File: src/rtl/timer_irq_pkg.sv
// Shared constants for timer_irq_unit: FSM state codes, register map, CTRL fields and MODE codes.
package timer_irq_pkg;

  typedef logic [1:0] state_t;

  localparam state_t ST_IDLE = 2'd0;
  localparam state_t ST_LOAD = 2'd1;
  localparam state_t ST_CNT  = 2'd2;
  localparam state_t ST_INT  = 2'd3;

  localparam logic [1:0] ADDR_CTRL   = 2'd0;
  localparam logic [1:0] ADDR_PRESET = 2'd1;
  localparam logic [1:0] ADDR_COUNT  = 2'd2;
  localparam logic [1:0] ADDR_RSVD   = 2'd3;

  localparam int CTRL_EN_BIT    = 0;
  localparam int CTRL_MODE_LSB  = 1;
  localparam int CTRL_MODE_W    = 2;
  localparam int CTRL_IM_BIT    = 3;
  localparam int CTRL_PRESC_LSB = 8;
  localparam int CTRL_PRESC_W   = 8;

  localparam logic [1:0] MODE_ONESHOT = 2'b00;
  localparam logic [1:0] MODE_AUTO    = 2'b01;

  // Codes 10/11 are not auto-reload, so they fall back to one-shot behaviour.
  function automatic logic is_auto_mode(input logic [1:0] mode);
    return (mode == MODE_AUTO);
  endfunction

endpackage

File: src/rtl/timer_irq_if.sv
// Peripheral-bus view of the timer: CPU bridge drives the strobe/address/data, timer returns read data and status.
interface timer_irq_if;
  logic        we;
  logic [1:0]  addr;
  logic [31:0] wdata;
  logic [31:0] rdata;
  logic        irq;
  logic        busy;

  modport master (output we, addr, wdata, input rdata, irq, busy);
  modport slave  (input we, addr, wdata, output rdata, irq, busy);
endinterface

File: src/rtl/timer_prescaler.sv
// Tick generator for the countdown: one tick every presc+1 cycles while run is high.
module timer_prescaler #(
  parameter int PW = 8
) (
  input  logic          clk,
  input  logic          reset,
  input  logic          clr,
  input  logic          run,
  input  logic [PW-1:0] presc,
  output logic          tick
);

  logic [PW-1:0] pcnt;

  assign tick = run && (pcnt == presc);

  // Held at zero while the timer reloads so every period starts with a full prescale interval.
  always_ff @(posedge clk or negedge reset) begin
    if (!reset)
      pcnt <= '0;
    else if (clr)
      pcnt <= '0;
    else if (run)
      pcnt <= tick ? '0 : pcnt + PW'(1);
  end

endmodule

File: src/rtl/timer_irq_unit.sv
// Memory-mapped countdown timer with one-shot / auto-reload modes driving one HWInt line.
// Build option: define TIMER_PRESCALE_EN to add the CTRL[15:8] PRESC field and the tick prescaler.
module timer_irq_unit
  import timer_irq_pkg::*;
#(
  parameter int CNT_W      = 32,
  parameter int RELOAD_GAP = 1
) (
  input  logic        clk,
  input  logic        reset,
  timer_irq_if.slave  bus
);

  localparam logic [1:0] GAP_LAST = 2'(RELOAD_GAP - 1);
  localparam logic [1:0] GAP_CLR  = 2'(RELOAD_GAP - 2);

  state_t           state;
  logic [CNT_W-1:0] preset;
  logic [CNT_W-1:0] count;
  logic [1:0]       gap_cnt;
  logic             irq_flag;
  logic             ctrl_en;
  logic [1:0]       ctrl_mode;
  logic             ctrl_im;
  logic             tick;
  logic             ctrl_wr;
  logic             preset_wr;
  logic             enter_int;
  logic             auto_clr;

`ifdef TIMER_PRESCALE_EN
  logic [CTRL_PRESC_W-1:0] ctrl_presc;

  timer_prescaler #(.PW(CTRL_PRESC_W)) u_prescaler (
    .clk   (clk),
    .reset (reset),
    .clr   (state == ST_LOAD),
    .run   (state == ST_CNT),
    .presc (ctrl_presc),
    .tick  (tick)
  );
`else
  assign tick = 1'b1;
`endif

  assign ctrl_wr   = bus.we && (bus.addr == ADDR_CTRL);
  assign preset_wr = bus.we && (bus.addr == ADDR_PRESET);
  assign enter_int = (state == ST_CNT) && ctrl_en && tick && (count <= CNT_W'(1));

  // In auto-reload the flag lives RELOAD_GAP cycles from INT entry; with a gap of 1 that is just the INT cycle.
  assign auto_clr = is_auto_mode(ctrl_mode) &&
                    (((RELOAD_GAP == 1) && (state == ST_INT)) ||
                     ((RELOAD_GAP > 1) && (state == ST_LOAD) && (gap_cnt == GAP_CLR)));

  // A CPU write to CTRL always beats the hardware EN clear issued from INT.
  always_ff @(posedge clk or negedge reset) begin
    if (!reset) begin
      ctrl_en   <= 1'b0;
      ctrl_mode <= MODE_ONESHOT;
      ctrl_im   <= 1'b0;
`ifdef TIMER_PRESCALE_EN
      ctrl_presc <= '0;
`endif
    end else if (ctrl_wr) begin
      ctrl_en   <= bus.wdata[CTRL_EN_BIT];
      ctrl_mode <= bus.wdata[CTRL_MODE_LSB +: CTRL_MODE_W];
      ctrl_im   <= bus.wdata[CTRL_IM_BIT];
`ifdef TIMER_PRESCALE_EN
      ctrl_presc <= bus.wdata[CTRL_PRESC_LSB +: CTRL_PRESC_W];
`endif
    end else if ((state == ST_INT) && !is_auto_mode(ctrl_mode)) begin
      ctrl_en <= 1'b0;
    end
  end

  always_ff @(posedge clk or negedge reset) begin
    if (!reset)
      preset <= '0;
    else if (preset_wr)
      preset <= bus.wdata[CNT_W-1:0];
  end

  always_ff @(posedge clk or negedge reset) begin
    if (!reset) begin
      state   <= ST_IDLE;
      count   <= '0;
      gap_cnt <= '0;
    end else begin
      case (state)
        ST_IDLE: begin
          if (ctrl_en) begin
            state   <= ST_LOAD;
            gap_cnt <= '0;
          end
        end
        ST_LOAD: begin
          if (!ctrl_en) begin
            state   <= ST_IDLE;
            gap_cnt <= '0;
          end else begin
            count <= preset;
            if (gap_cnt == GAP_LAST) begin
              state   <= ST_CNT;
              gap_cnt <= '0;
            end else begin
              gap_cnt <= gap_cnt + 2'd1;
            end
          end
        end
        ST_CNT: begin
          // A count of 0 or 1 ends the period, so a zero preset behaves like a preset of one.
          if (!ctrl_en) begin
            state <= ST_IDLE;
          end else if (tick) begin
            if (count > CNT_W'(1)) begin
              count <= count - CNT_W'(1);
            end else begin
              count <= '0;
              state <= ST_INT;
            end
          end
        end
        ST_INT: begin
          state   <= is_auto_mode(ctrl_mode) ? ST_LOAD : ST_IDLE;
          gap_cnt <= '0;
        end
        default: state <= ST_IDLE;
      endcase
    end
  end

  // The hardware set wins over a CTRL write landing while the timer sits in INT.
  always_ff @(posedge clk or negedge reset) begin
    if (!reset)
      irq_flag <= 1'b0;
    else if (enter_int)
      irq_flag <= 1'b1;
    else if (auto_clr)
      irq_flag <= 1'b0;
    else if (ctrl_wr && (state != ST_INT))
      irq_flag <= 1'b0;
  end

  assign bus.irq  = irq_flag & ctrl_im;
  assign bus.busy = (state == ST_LOAD) || (state == ST_CNT);

  always_comb begin
    bus.rdata = '0;
    case (bus.addr)
      ADDR_CTRL: begin
        bus.rdata[CTRL_EN_BIT]                    = ctrl_en;
        bus.rdata[CTRL_MODE_LSB +: CTRL_MODE_W]   = ctrl_mode;
        bus.rdata[CTRL_IM_BIT]                    = ctrl_im;
`ifdef TIMER_PRESCALE_EN
        bus.rdata[CTRL_PRESC_LSB +: CTRL_PRESC_W] = ctrl_presc;
`endif
      end
      ADDR_PRESET: bus.rdata = 32'(preset);
      ADDR_COUNT:  bus.rdata = 32'(count);
      default:     bus.rdata = '0;
    endcase
  end

endmodule

File: src/flat_wrapper.sv
// flat-port wrapper written by rule: the top's interface ports become plain ports
module timer_irq_unit_flat import timer_irq_pkg::*;
#(
  parameter int CNT_W      = 32,
  parameter int RELOAD_GAP = 1
)
  (clk, reset, bus_we, bus_addr, bus_wdata, bus_rdata, bus_irq, bus_busy);
  timer_irq_if bus_i ();
  input  logic clk;
  input  logic reset;
  input wire logic [$bits(bus_i.we)-1:0] bus_we;
  input wire logic [$bits(bus_i.addr)-1:0] bus_addr;
  input wire logic [$bits(bus_i.wdata)-1:0] bus_wdata;
  output wire logic [$bits(bus_i.rdata)-1:0] bus_rdata;
  output wire logic [$bits(bus_i.irq)-1:0] bus_irq;
  output wire logic [$bits(bus_i.busy)-1:0] bus_busy;
  assign bus_i.we = bus_we;
  assign bus_i.addr = bus_addr;
  assign bus_i.wdata = bus_wdata;
  assign bus_rdata = bus_i.rdata;
  assign bus_irq = bus_i.irq;
  assign bus_busy = bus_i.busy;
  timer_irq_unit #(.CNT_W(CNT_W), .RELOAD_GAP(RELOAD_GAP)) u_core (.clk(clk), .reset(reset), .bus(bus_i));
endmodule
File: config.mk
export PLATFORM = asap7
export DESIGN_NAME = timer_irq_unit_flat
export DESIGN_NICKNAME = d
export VERILOG_FILES = /design/src/rtl/timer_irq_pkg.sv /design/src/rtl/timer_irq_if.sv /design/src/rtl/timer_prescaler.sv /design/src/rtl/timer_irq_unit.sv /design/src/flat_wrapper.sv
export SDC_FILE = /design/constraint.sdc
export NUM_CORES = 1
export LEC_CHECK = 0
export BUFFER_PORTS_ARGS = -buffer_cell BUFx2_ASAP7_75t_R
export CAP_MARGIN = 25
export CORE_ASPECT_RATIO = 1.25
export CORE_MARGIN = 3
export CORE_UTILIZATION = 59
export CORNER = BC
export DETAILED_ROUTE_END_ITERATION = 12
export PLACE_DENSITY = 0.82
export REMOVE_ABC_BUFFERS = 1
export SLEW_MARGIN = 20
export SYNTH_ARGS = -nofsm -noshare
export SYNTH_HDL_FRONTEND = slang
export SYNTH_SLANG_ARGS = --single-unit
File: constraint.sdc
# times in ps, capacitances in fF
create_clock -name clk -period 290 [get_ports clk]
set_input_delay 14.5 -clock clk [delete_from_list [all_inputs] [get_ports clk]]
set_output_delay 14.5 -clock clk [all_outputs]
set_load 1 [all_outputs]
* Word level (Yosys, flattened, before mapping)
Index checks and enable logic that the tools add are counted.
W data, S select, Z words.
** Storage, ports and cells
- Flip-flop bits (word level) :: 73
- Output and inout port bits :: 34
- Input port bits :: 37
- Word-level logic and storage cells :: 66
** Cells by class
- Reductions and logical operators :: 19
- Multiplexer cells :: 22
- $lt $le $gt $ge :: 2
- Add/subtract/negate cells :: 2
- Equality and inequality tests :: 12
- Bitwise logic cells :: 1
** Operators by type and width (number)
- $mux W32 :: 3
- $pmux W32 S2 :: 1
- $pmux W28 S2 :: 1
- $gt A32 B1 Y1 const B :: 1
- $le A32 B1 Y1 const B :: 1
- $sub A32 B1 Y32 const B :: 1
- $mux W2 :: 8
- $pmux W4 S3 :: 1
- $pmux W2 S4 :: 1
- $logic_and A1 B1 Y1 :: 7
- $eq A2 B1 Y1 const B :: 3
- $eq A2 B2 Y1 const B :: 3
- $logic_not A2 Y1 :: 3
- $mux W1 :: 6
- $ne A2 B1 Y1 const B :: 3
- $ne A3 B3 Y1 const B :: 2
- $pmux W2 S3 :: 1
- $reduce_and A3 Y1 :: 2
- $reduce_bool A3 Y1 :: 2
- $reduce_bool A2 Y1 :: 2
- $add A2 B1 Y2 const B :: 1
- $ne A2 B2 Y1 const B :: 1
- $reduce_and A2 Y1 :: 1
- $and A1 B1 Y1 :: 1
- other kinds (2) :: 2

* Depth between registers and ports, before layout
Gate-level depths: netlist of the first run.
- Word-level depth :: 6
- Gate-level depth with buffers :: 8
- Gate-level depth less buffers :: 5

* Least setup slack after synthesis of the first run
No wires, ideal clock.
- Kind :: reg2reg
- Start :: register u_core.count[11]
- End :: register u_core.count[24]
- Arrival time :: 204.2 ps
- Path slack :: 71.2 ps
- Clock period less this slack :: 218.8 ps
- Stages on the path, launching flop included :: 8
- Buffers on the path :: 2
- Library setup time :: 14.7 ps
- Cells stage by stage :: DFFASRHQNx1 -> AND4x1 -> BUFx3 -> AND4x1 -> BUFx6f -> AND5x1 -> OA21x2 -> OA22x2
** Between the ends
- Word-level cells in the longest chain between the ends :: 4
- Elaborated cells on any way between the ends :: 5
- Classes of those cells :: add/sub: 1; order compare: 1; mux: 3
** RTL lines
- from (decl) :: line timer_irq_unit.sv:19 : logic [CNT_W-1:0] count;
- from (signal assigned) :: line timer_irq_unit.sv:101 : count <= preset;
- from (signal assigned) :: line timer_irq_unit.sv:116 : count <= count - CNT_W'(1);
- $sub A32 B1 Y32 or $gt A32 B1 Y1 (tied branches) :: line timer_irq_unit.sv:116, timer_irq_unit.sv:115
- $mux W32 (*) :: line timer_irq_unit.sv:115 : if (count > CNT_W'(1)) begin
- $mux W32 (*) :: line timer_irq_unit.sv:112 : if (!ctrl_en) begin
- $pmux W32 S2 (*) :: line timer_irq_unit.sv:89 : case (state)
Mark *: on every way between the ends. The rest lies on a longest branch, timed or not. The select of a mux whose other input is x is not followed.
A chain may end at the register's enable or synchronous reset.

* Worst setup path in the final report of the first run
- Start :: register u_core.count[1]
- End :: register u_core.count[24]
The elaborated chain is that of the path after synthesis.

==> out/results.ini, run 1 <==
[floorplanning]
io_pins=71
core_sq_um=120
die_w_microns=15.9
initial_core_util_pct=60.4
dieArea_sq_um=293
floorplan.rows=45
chipHeight_microns=18.4

[layout]
layout_commonest_cell=BUFx2
drive_above_1_share_pct=33.6
nets=744
area_delta_synth_final_pct=20.8
final_area_sq_um=87.6
diodes=0
fill_cells=633
final_cell_mix=BUFx2, DFFASRHQNx1, TIEHIx1, AO21x1, NAND2x1

[clocking]
clock_latency_ps=48
ctsResizeCount=0
htreeDepth=3
cts_buffers=9
clock_sinks=73
cts_root_buf=BUFx4
cts_max_path_buffers=2
post-cts-setup-buffers=0
cts.clk_slew.worst_paths_ps=18
cts_tree=built
ctsHoldBuffers=68

[global_route]
grt.total_usage_pct=7.03
grt_pass1_vias=5304
grt_max_degree=42
grt_first_pass_wirelength_microns=2700
grt-ovfl-total=0

[logic_synthesis]
ys_types=36
synthFlopType=DFFASRHQNx1
synth_cells=520
synth-seq-cells=73
syn-cell-area_sq_um=72.5
avgSynthCellArea_sq_um=0.139
ys_seq_area_share_pct=38.2
async_reset_ff_share_pct=100
ys_warn_count=1

[power]
vdd_drop_max_v=0.00757
p_per_area_nw_per_um2=23300
total_power_mw=2.04
p_leak_nw=41.7

[sta]
tightestPinTransition_ps=127
timing.final.crit_share_pct=84.6
rsz0062_at_grt=no
period_needed_ps=245
slew_headroom_pct=60.3
max_freq_mhz=4080
hold_slack_ps=1.90
hold_viol_final=0
fin_skew_ps=3.16
slew_violations=0
finalSetupViolations=0

[worst_setup_path]
critPathLaunch=u_core.count[1]
cp.required_ps=324
rr_startpoint=u_core.count[1]
crit_type=flip-flop to flip-flop
reg2reg_depth=5
reg2reg_to=u_core.count[24]
cp_max_fo=10
arrival_ps=280
cp-start-kind=flip-flop
ff2ff_setup_slack_ps=45
endpoint_kind=flip-flop

[min_path]
hp-start=bus_wdata[17]
hold_end=u_core.preset[17]
hold-path-cell-count=4
worstHoldPathType=primary input to flip-flop

[drt]
wl_m2_microns=537
antenna_left=0
viasPerCell=7.35
wire_per_inst_microns=2.19
dr_wl_m4_microns=218
dr.pass1.iters=4
dr_wl_m3_microns=925
drt_iter0_markers=135
vias=5889
drcViolationCount=0
wirelength_microns=1750

[placement]
postPlaceCellArea_sq_um=80.3
dp_hpwl_microns=1230
portBuffers=70
gp_congestion=0.586

[run_status]
status=complete, no violations

[job]
max_cap_viol_count=0

## worst max path at each step
stage,endpoint,cells after the start
floorplan,u_core.count[25],5
global placement,u_core.count[24],5
detailed placement,u_core.count[24],5
CTS,u_core.count[24],5
global route,u_core.count[24],5
finish,u_core.count[24],5
## sequential cells by signal, summed over array words and instances, names as in the netlist
register,flops
u_core.ctrl_mode,2
u_core.ctrl_im,1
u_core.state,2
u_core.ctrl_en,1
u_core.gap_cnt,2
u_core.irq_flag,1
u_core.count,32
u_core.preset,32
## synthesized netlist by cell type (2+ instances only)
cell | number | share of area, %
BUFx2 | 41 | 4.1
OAI21x1 | 7 | 1.1
AO31x2 | 3 | 0.97
AND4x1 | 30 | 4.2
OA22x2 | 3 | 0.60
AND5x2 | 3 | 1.2
BUFx6f | 6 | 1.2
AND5x1 | 7 | 1.1
AND3x1 | 13 | 1.6
OA21x2 | 17 | 2.4
OR2x2 | 4 | 0.48
BUFx4f | 3 | 0.48
DFFASRHQNx1 | 73 | 38
OA211x2 | 9 | 1.4
NAND2x1 | 50 | 6.0
AO32x1 | 26 | 4.2
OR3x1 | 6 | 0.72
BUFx3 | 7 | 0.84
AND2x2 | 13 | 1.6
OAI22x1 | 32 | 6.4
AOI22x1 | 2 | 0.40
INVx2 | 2 | 0.16
AO21x1 | 69 | 8.3
XOR2x2 | 4 | 0.88
INVx1 | 17 | 1.0
NOR2x1 | 44 | 5.3
AOI21x1 | 20 | 3.2
## layer usage
layer,track usage [%],vias to the layer above,part of all wire [%]
M2,14.0,3203,31
M1,-,2192,-
M5,2.31,2,4.1
M7,0,-,0
M6,0,0,0
M4,2.69,65,12
M3,14.9,427,53
## final cells by class
cell class	instances	area [sq um]	share of cell area, %
Clock buffer	14	1.81	2.06
Clock inverter	1	0.0729	0.0833
Multi-Input combinational cell	370	39.1	44.7
Timing Repair Buffer	161	12.2	14.0
Tie cell	73	3.19	3.65
Sequential cell	73	27.7	31.6
Inverter	19	0.860	0.983
Tap cell	90	2.62	3.00
## where the power goes
group	internal, mW	total, mW	switching [mW]	leakage, nW
Sequential	0.532	0.784	0.252	8.51
Clock	0.157	0.290	0.133	1.54
Combinational	0.497	0.964	0.467	31.7
## per-stage QoR
stage,std cells,worst slack [ps],util (%),setup TNS (ps)
final,801,44.8,72.9,0
after global routing,801,40.8,72.9,0
after CTS,795,48.7,72.6,0
after floorplan,535,-21.1,-,-234
after detailed placement,712,52.4,66.9,0
after global placement,712,54.7,66.9,0
## cell families after synthesis
kind of cell	count (synthesis)	synth area share (%)
compound gates	189	29.3
other cells	1	0.0603
flops	73	38.2
buf+inv	76	7.84
simple gates	176	23.5
xor+xnor	5	1.11
## critical path, cell delays in order (launching register included)
cell and delay (ps):
DFFASRHQNx1 65, AND5x2 43, AND4x1 50, AND5x1 37
OA21x2 18, OA22x2 16
Power figures use the tool's default switching activity.
==> run 2: changes to the inputs <==
--- a/config.mk
+++ b/config.mk
@@ -9,10 +9,10 @@
 export CAP_MARGIN = 25
 export CORE_ASPECT_RATIO = 1.25
 export CORE_MARGIN = 3
-export CORE_UTILIZATION = 59
+export CORE_UTILIZATION = 53
 export CORNER = BC
 export DETAILED_ROUTE_END_ITERATION = 12
-export PLACE_DENSITY = 0.82
+export PLACE_DENSITY = 0.78
 export REMOVE_ABC_BUFFERS = 1
 export SLEW_MARGIN = 20
 export SYNTH_ARGS = -nofsm -noshare
==> constraint.sdc (replaced) <==
# times in ps, capacitances in fF
create_clock -name clk -period 210 [get_ports clk]
set_input_delay 10.5 -clock clk [delete_from_list [all_inputs] [get_ports clk]]
set_output_delay 10.5 -clock clk [all_outputs]
set_load 1 [all_outputs]
==> out/results.ini, run 2 (synthesis results as in run 1) <==
[run_status]
status=complete, no violations

[sta]
setup_tns_ps=0  ; unchanged
hold_viol_final=0  ; unchanged
timing.final.crit_share_pct=98.2  ; +14 points
finalSetupViolations=0  ; unchanged
tightestPinTransition_ps=116  ; -10.6 ps
max_freq_mhz=4850  ; +19%
fin_skew_ps=4.21  ; +1.05 ps
period_needed_ps=206  ; -39.0 ps
slew_violations=0  ; unchanged
slew_headroom_pct=63.6  ; +3.3 points

[clocking]
cts.clk_slew.worst_paths_ps=19  ; +2 ps
clock_sinks=73  ; unchanged
cts_max_path_buffers=2  ; unchanged
cts_buffers=9  ; unchanged
clock_latency_ps=49  ; about the same
htreeDepth=3  ; unchanged
cts_root_buf=BUFx4
cts_tree=built

[drt]
antenna_left=0  ; unchanged
viasPerCell=7.15  ; -2.8%
wirelength_microns=1920  ; +9.6%
vias=6391  ; +8.5%
wire_per_inst_microns=2.15  ; -1.8%
drcViolationCount=0  ; unchanged
dr.pass1.iters=4  ; unchanged
drt_iter0_markers=105  ; -22%

[layout]
area_delta_synth_final_pct=32.9
drive_above_1_share_pct=42.1  ; +8.5 points
final_util_pct=72.8  ; -0.095 points
final_cell_mix=BUFx2, DFFASRHQNx1, TIEHIx1, AO21x1, BUFx3
nets=832  ; +12%
layout_commonest_cell=BUFx2
diodes=0  ; unchanged
reg.largest.list=u_core.count (32), u_core.preset (32)
final_area_sq_um=96.3  ; +10%

[floorplanning]
die_w_microns=16.5  ; +3.4%
dieArea_sq_um=314  ; +7.3%
floorplan.rows=47  ; +4.4%
initial_core_util_pct=54.8  ; -5.6 points
chipHeight_microns=19.1  ; +3.7%
io_pins=71  ; unchanged
core_sq_um=132  ; +10%

[power]
p_int_mw=1.82  ; +53%
vdd_drop_max_v=0.0121  ; +60%
sw_frac_of_total_pct=41.6  ; -0.21 points
combPwrFrac_pct=59.1  ; +12 points
p_switching_mw=1.30  ; +52%
p_leak_nw=48.5  ; +16%
p_per_area_nw_per_um2=32300  ; +39%
clkPwrFrac_pct=11.8  ; -2.4 points
seqPwrFrac_pct=29.2  ; -9.3 points
total_power_mw=3.11  ; +53%

[worst_setup_path]
rr_startpoint=u_core.state[0]
critPathLaunch=u_core.state[0]
ff2ff_setup_slack_ps=4  ; -41 ps
reg2reg_depth=6  ; +1
crit_end=u_core.count[19]
arrival_ps=241  ; -39 ps
endpoint_kind=flip-flop
cp.required_ps=245  ; -80 ps
crit_type=flip-flop to flip-flop
reg2reg_to=u_core.count[19]
cp-start-kind=flip-flop
cp_max_fo=24  ; +14

[global_route]
grt_max_degree=38  ; -9.5%
grt_pass1_vias=5986  ; +13%
grt-ovfl-total=0  ; unchanged
grt.total_usage_pct=7.21  ; +0.18 points
grt_first_pass_wirelength_microns=2990  ; +11%

[placement]
postPlaceCellArea_sq_um=85.4  ; +6.4%
gp_congestion=0.593  ; +1.3%
portBuffers=70  ; unchanged
dp_hpwl_microns=1350  ; +10%

[min_path]
worstHoldPathType=primary input to async pin

[job]
max_cap_viol_count=0  ; unchanged

[run 2: changes by cell type in the layout (fill, tap and decap cells not counted), moves of 4 or more]
| cell | change |
|---|---|
| AND4x1 | -4 |
| AND4x2 | +4 |
| AND5x1 | -4 |
| AND5x2 | +4 |
| BUFx2 | +30 |
| BUFx3 | +43 |
| BUFx6f | +12 |
[run 2: area by class of cell]
class,count,area [sq um]
Tap cell,94,2.74
Tie cell,73,3.19
Clock inverter,5,0.452
Sequential cell,73,27.7
Fill cell,651,35.9
Multi-Input combinational cell,371,40.0
Inverter,19,0.860
Timing Repair Buffer,248,20.1
Clock buffer,11,1.22
[run 2: what timing repair did]
item                                   in CTS  in global routing
endpoints found under the hold margin      52                  0
setup buffers                               0                  7
setup endpoints to repair                   8                 25
cloned                                      0                  1
hold buffers                              104                  0
pin swaps                                   2                  1
gates resized for setup                     1                 11
[run 2: how the worst min path moves through the flow]
stage / end / cells past startpoint / start
2_1_floorplan: u_core.count[0] / 0 / reset
3_3_place_gp: u_core.preset[23] / 1 / reset
3_5_place_dp: u_core.preset[23] / 1 / reset
4_1_cts: u_core.ctrl_mode[0] / 4 / bus_addr[1]
5_1_grt: u_core.ctrl_mode[0] / 4 / bus_addr[1]
6_report: u_core.preset[24] / 4 / reset
[run 2: worst max-delay path, cell delays in order (launching register included)]
cell	delay [ps]
DFFASRHQNx1	57
INVx2	20
AND3x1	27
BUFx6f	21
OA211x2	26
AO21x1	13
AO32x1	18
[run 2: metrics by stage]
stage	cells	setup WS, ps	hold slack [ps]
final	894	3.80	2.19
after global routing	894	-0.152	1.39
after CTS	886	-0.711	1.58
after detailed placement	766	1.84	18.8
after global placement	766	5.63	18.4
after floorplan	535	-101	-6.40
[run 2: power by group through the flow]
stage	Combinational, mW	Clock, mW	Sequential, mW
6_report	1.84	0.366	0.909
3_3_place_gp	1.66	0	0.916
2_1_floorplan	1.03	0	1.08
5_1_grt	1.91	0.381	0.919
4_1_cts	1.76	0.365	0.908
3_5_place_dp	1.69	0	0.921
[run 2: per-layer routing]
metal	wire (microns)	up-vias	GRT usage [%]	part of all wire, %
M1	-	2370	-	-
M2	599	3481	14.4	31
M3	1020	486	15.7	53
M4	230	54	2.64	12
M5	71	0	1.97	3.7
M6	0	0	0	0
M7	0	-	0	0
==> run 3: changes to the inputs <==
--- a/config.mk
+++ b/config.mk
@@ -8,7 +8,7 @@
 export BUFFER_PORTS_ARGS = -buffer_cell BUFx2_ASAP7_75t_R
 export CAP_MARGIN = 25
 export CORE_ASPECT_RATIO = 1.25
-export CORE_MARGIN = 3
+export CORE_MARGIN = 1
 export CORE_UTILIZATION = 53
 export CORNER = BC
 export DETAILED_ROUTE_END_ITERATION = 12
==> out/results.ini, run 3 (synthesis results as in run 1) <==
[run_status]
status=complete, no violations

[clocking]
cts.clk_slew.worst_paths_ps=17  ; -3 ps
cts_tree=built
cts_root_buf=BUFx4
clock_sinks=73  ; unchanged
clock_latency_ps=48  ; about the same
cts_buffers=9  ; unchanged
cts_max_path_buffers=2  ; unchanged
htreeDepth=3  ; unchanged

[worst_setup_path]
endpoint_kind=flip-flop
cp-start-kind=flip-flop
cp.required_ps=243  ; -2 ps
cp_max_fo=5  ; -79%
crit_type=flip-flop to flip-flop
arrival_ps=241  ; about the same

[layout]
final_util_pct=70.2  ; -2.7 points
fill_cells=685  ; +5.2%
diodes=0  ; unchanged
drive_above_1_share_pct=40.6  ; -1.5 points
area_delta_synth_final_pct=30.7
final_cell_mix=BUFx2, DFFASRHQNx1, TIEHIx1, AO21x1, BUFx3
layout_commonest_cell=BUFx2
nets=823  ; -1.1%
reg.largest.list=u_core.count (32), u_core.preset (32)

[sta]
hold_viol_final=0  ; unchanged
timing.final.crit_share_pct=99.3  ; +1.1 points
tightestPinTransition_ps=85.9  ; -30.6 ps
finalSetupViolations=0  ; unchanged
max_freq_mhz=4790  ; -1.2%
period_needed_ps=209  ; +2.41 ps
fin_skew_ps=3.58  ; -0.628 ps
slew_violations=0  ; unchanged
slew_headroom_pct=73.2  ; +9.6 points
rsz0062_at_grt=no

[global_route]
grt_first_pass_wirelength_microns=2840  ; -5.0%
grt.total_usage_pct=11.7  ; +4.5 points
grt_max_degree=33  ; -13%
grt_pass1_vias=6044  ; +0.97%
grt-ovfl-total=0  ; unchanged

[job]
max_cap_viol_count=0  ; unchanged

[power]
total_power_mw=3.12  ; about the same
vdd_drop_max_v=0.0122  ; +0.32%
p_leak_nw=47.4  ; -2.2%
p_per_area_nw_per_um2=32900  ; +1.7%

[drt]
vias=6261  ; -2.0%
dr_wl_m3_microns=964  ; -5.7%
dr.pass1.iters=4  ; unchanged
drt_iter0_markers=170  ; +62%
viasPerCell=7.06  ; -1.3%
wirelength_microns=1740  ; -9.4%
wl_m2_microns=524  ; -13%
drcViolationCount=0  ; unchanged
antenna_left=0  ; unchanged
dr_wl_m4_microns=194  ; -16%
wire_per_inst_microns=1.96  ; -8.7%

[floorplanning]
floorplan.rows=48  ; +2.1%
io_pins=71  ; unchanged
dieArea_sq_um=188  ; -40%
chipHeight_microns=15.1  ; -21%
initial_core_util_pct=53.7  ; -1.1 points
die_w_microns=12.5  ; -24%
core_sq_um=135  ; +2.1%

[placement]
portBuffers=70  ; unchanged
dp_hpwl_microns=1180  ; -12%
gp_congestion=0.600  ; +1.2%

[min_path]
worstHoldPathType=primary input to async pin

[run 3: cell types whose count changed in the layout (fill, tap and decap cells not counted), sizes merged]
cell and delta:
INV -5, NOR2 -1, BUF -3
[run 3: worst paths after layout]
path | from | end | slack (ps) | cells after the start
max | u_core.count[2] | u_core.count[22] | 1 | 6
min | reset | u_core.preset[1] | 3 | 4
max reg2reg | u_core.count[2] | u_core.count[22] | 1 | 6
min reg2reg | u_core.ctrl_im | u_core.ctrl_im | 55 | 2
max in group asynchronous | reset | u_core.count[31] | 146 | 5
min in group clk | bus_addr[1] | u_core.ctrl_mode[1] | 3 | 4
[run 3: area by class of cell]
cell class | instances | area (sq um) | share of cell area, %
tap | 96 | 2.80 | 2.95
clock buffer | 16 | 2.11 | 2.23
tie | 73 | 3.19 | 3.37
sequential | 73 | 27.7 | 29.2
inverter | 19 | 0.860 | 0.908
multi-input combinational | 370 | 39.1 | 41.3
timing repair buffer | 240 | 19.0 | 20.0
[run 3: where the power goes]
part	total (mW)	internal, mW	leakage (nW)	switching (mW)
combinational	1.76	0.889	37.2	0.875
clock	0.437	0.252	1.76	0.185
sequential	0.913	0.733	8.51	0.180
[run 3: worst max-delay path, cell delays in order, from the launching register on]
cell and delay [ps]:
DFFASRHQNx1 54, AND5x2 35, AND4x2 33, BUFx3 19, OA211x2 20, AO21x1 13
AO32x1 19
[run 3: metal layers]
metal / global-route usage, % / vias to the layer above / share of wire [%]
M7: 0 / - / 0
M6: 0 / 0 / 0
M5: 3.19 / 0 / 3.3
M4: 2.89 / 60 / 11
M3: 26.3 / 436 / 55
M2: 24.0 / 3414 / 30
M1: - / 2351 / -
[run 3: timing repair]
action                                  in CTS  in global routing
gates resized for setup                      1                  1
pin swaps                                    0                  3
gates cloned                                 0                  0
hold endpoints to repair                    70                  2
hold buffers                               102                  2
setup buffers                                0                  1
endpoints found under the setup margin       1                  5
[run 3: metrics by stage]
step                      cells  hold slack, ps  cell area [sq um]  setup TNS, ps  worst slack (ps)
after detailed placement    766            25.4               84.9              0              2.34
after CTS                   884          0.0347               94.5              0            0.0612
final                       887            2.62               94.8              0              1.39
after floorplan             535           -6.40               70.8          -3418              -101
after global placement      766            25.3               84.9              0              5.74
after global routing        887            2.21               94.8              0             0.219
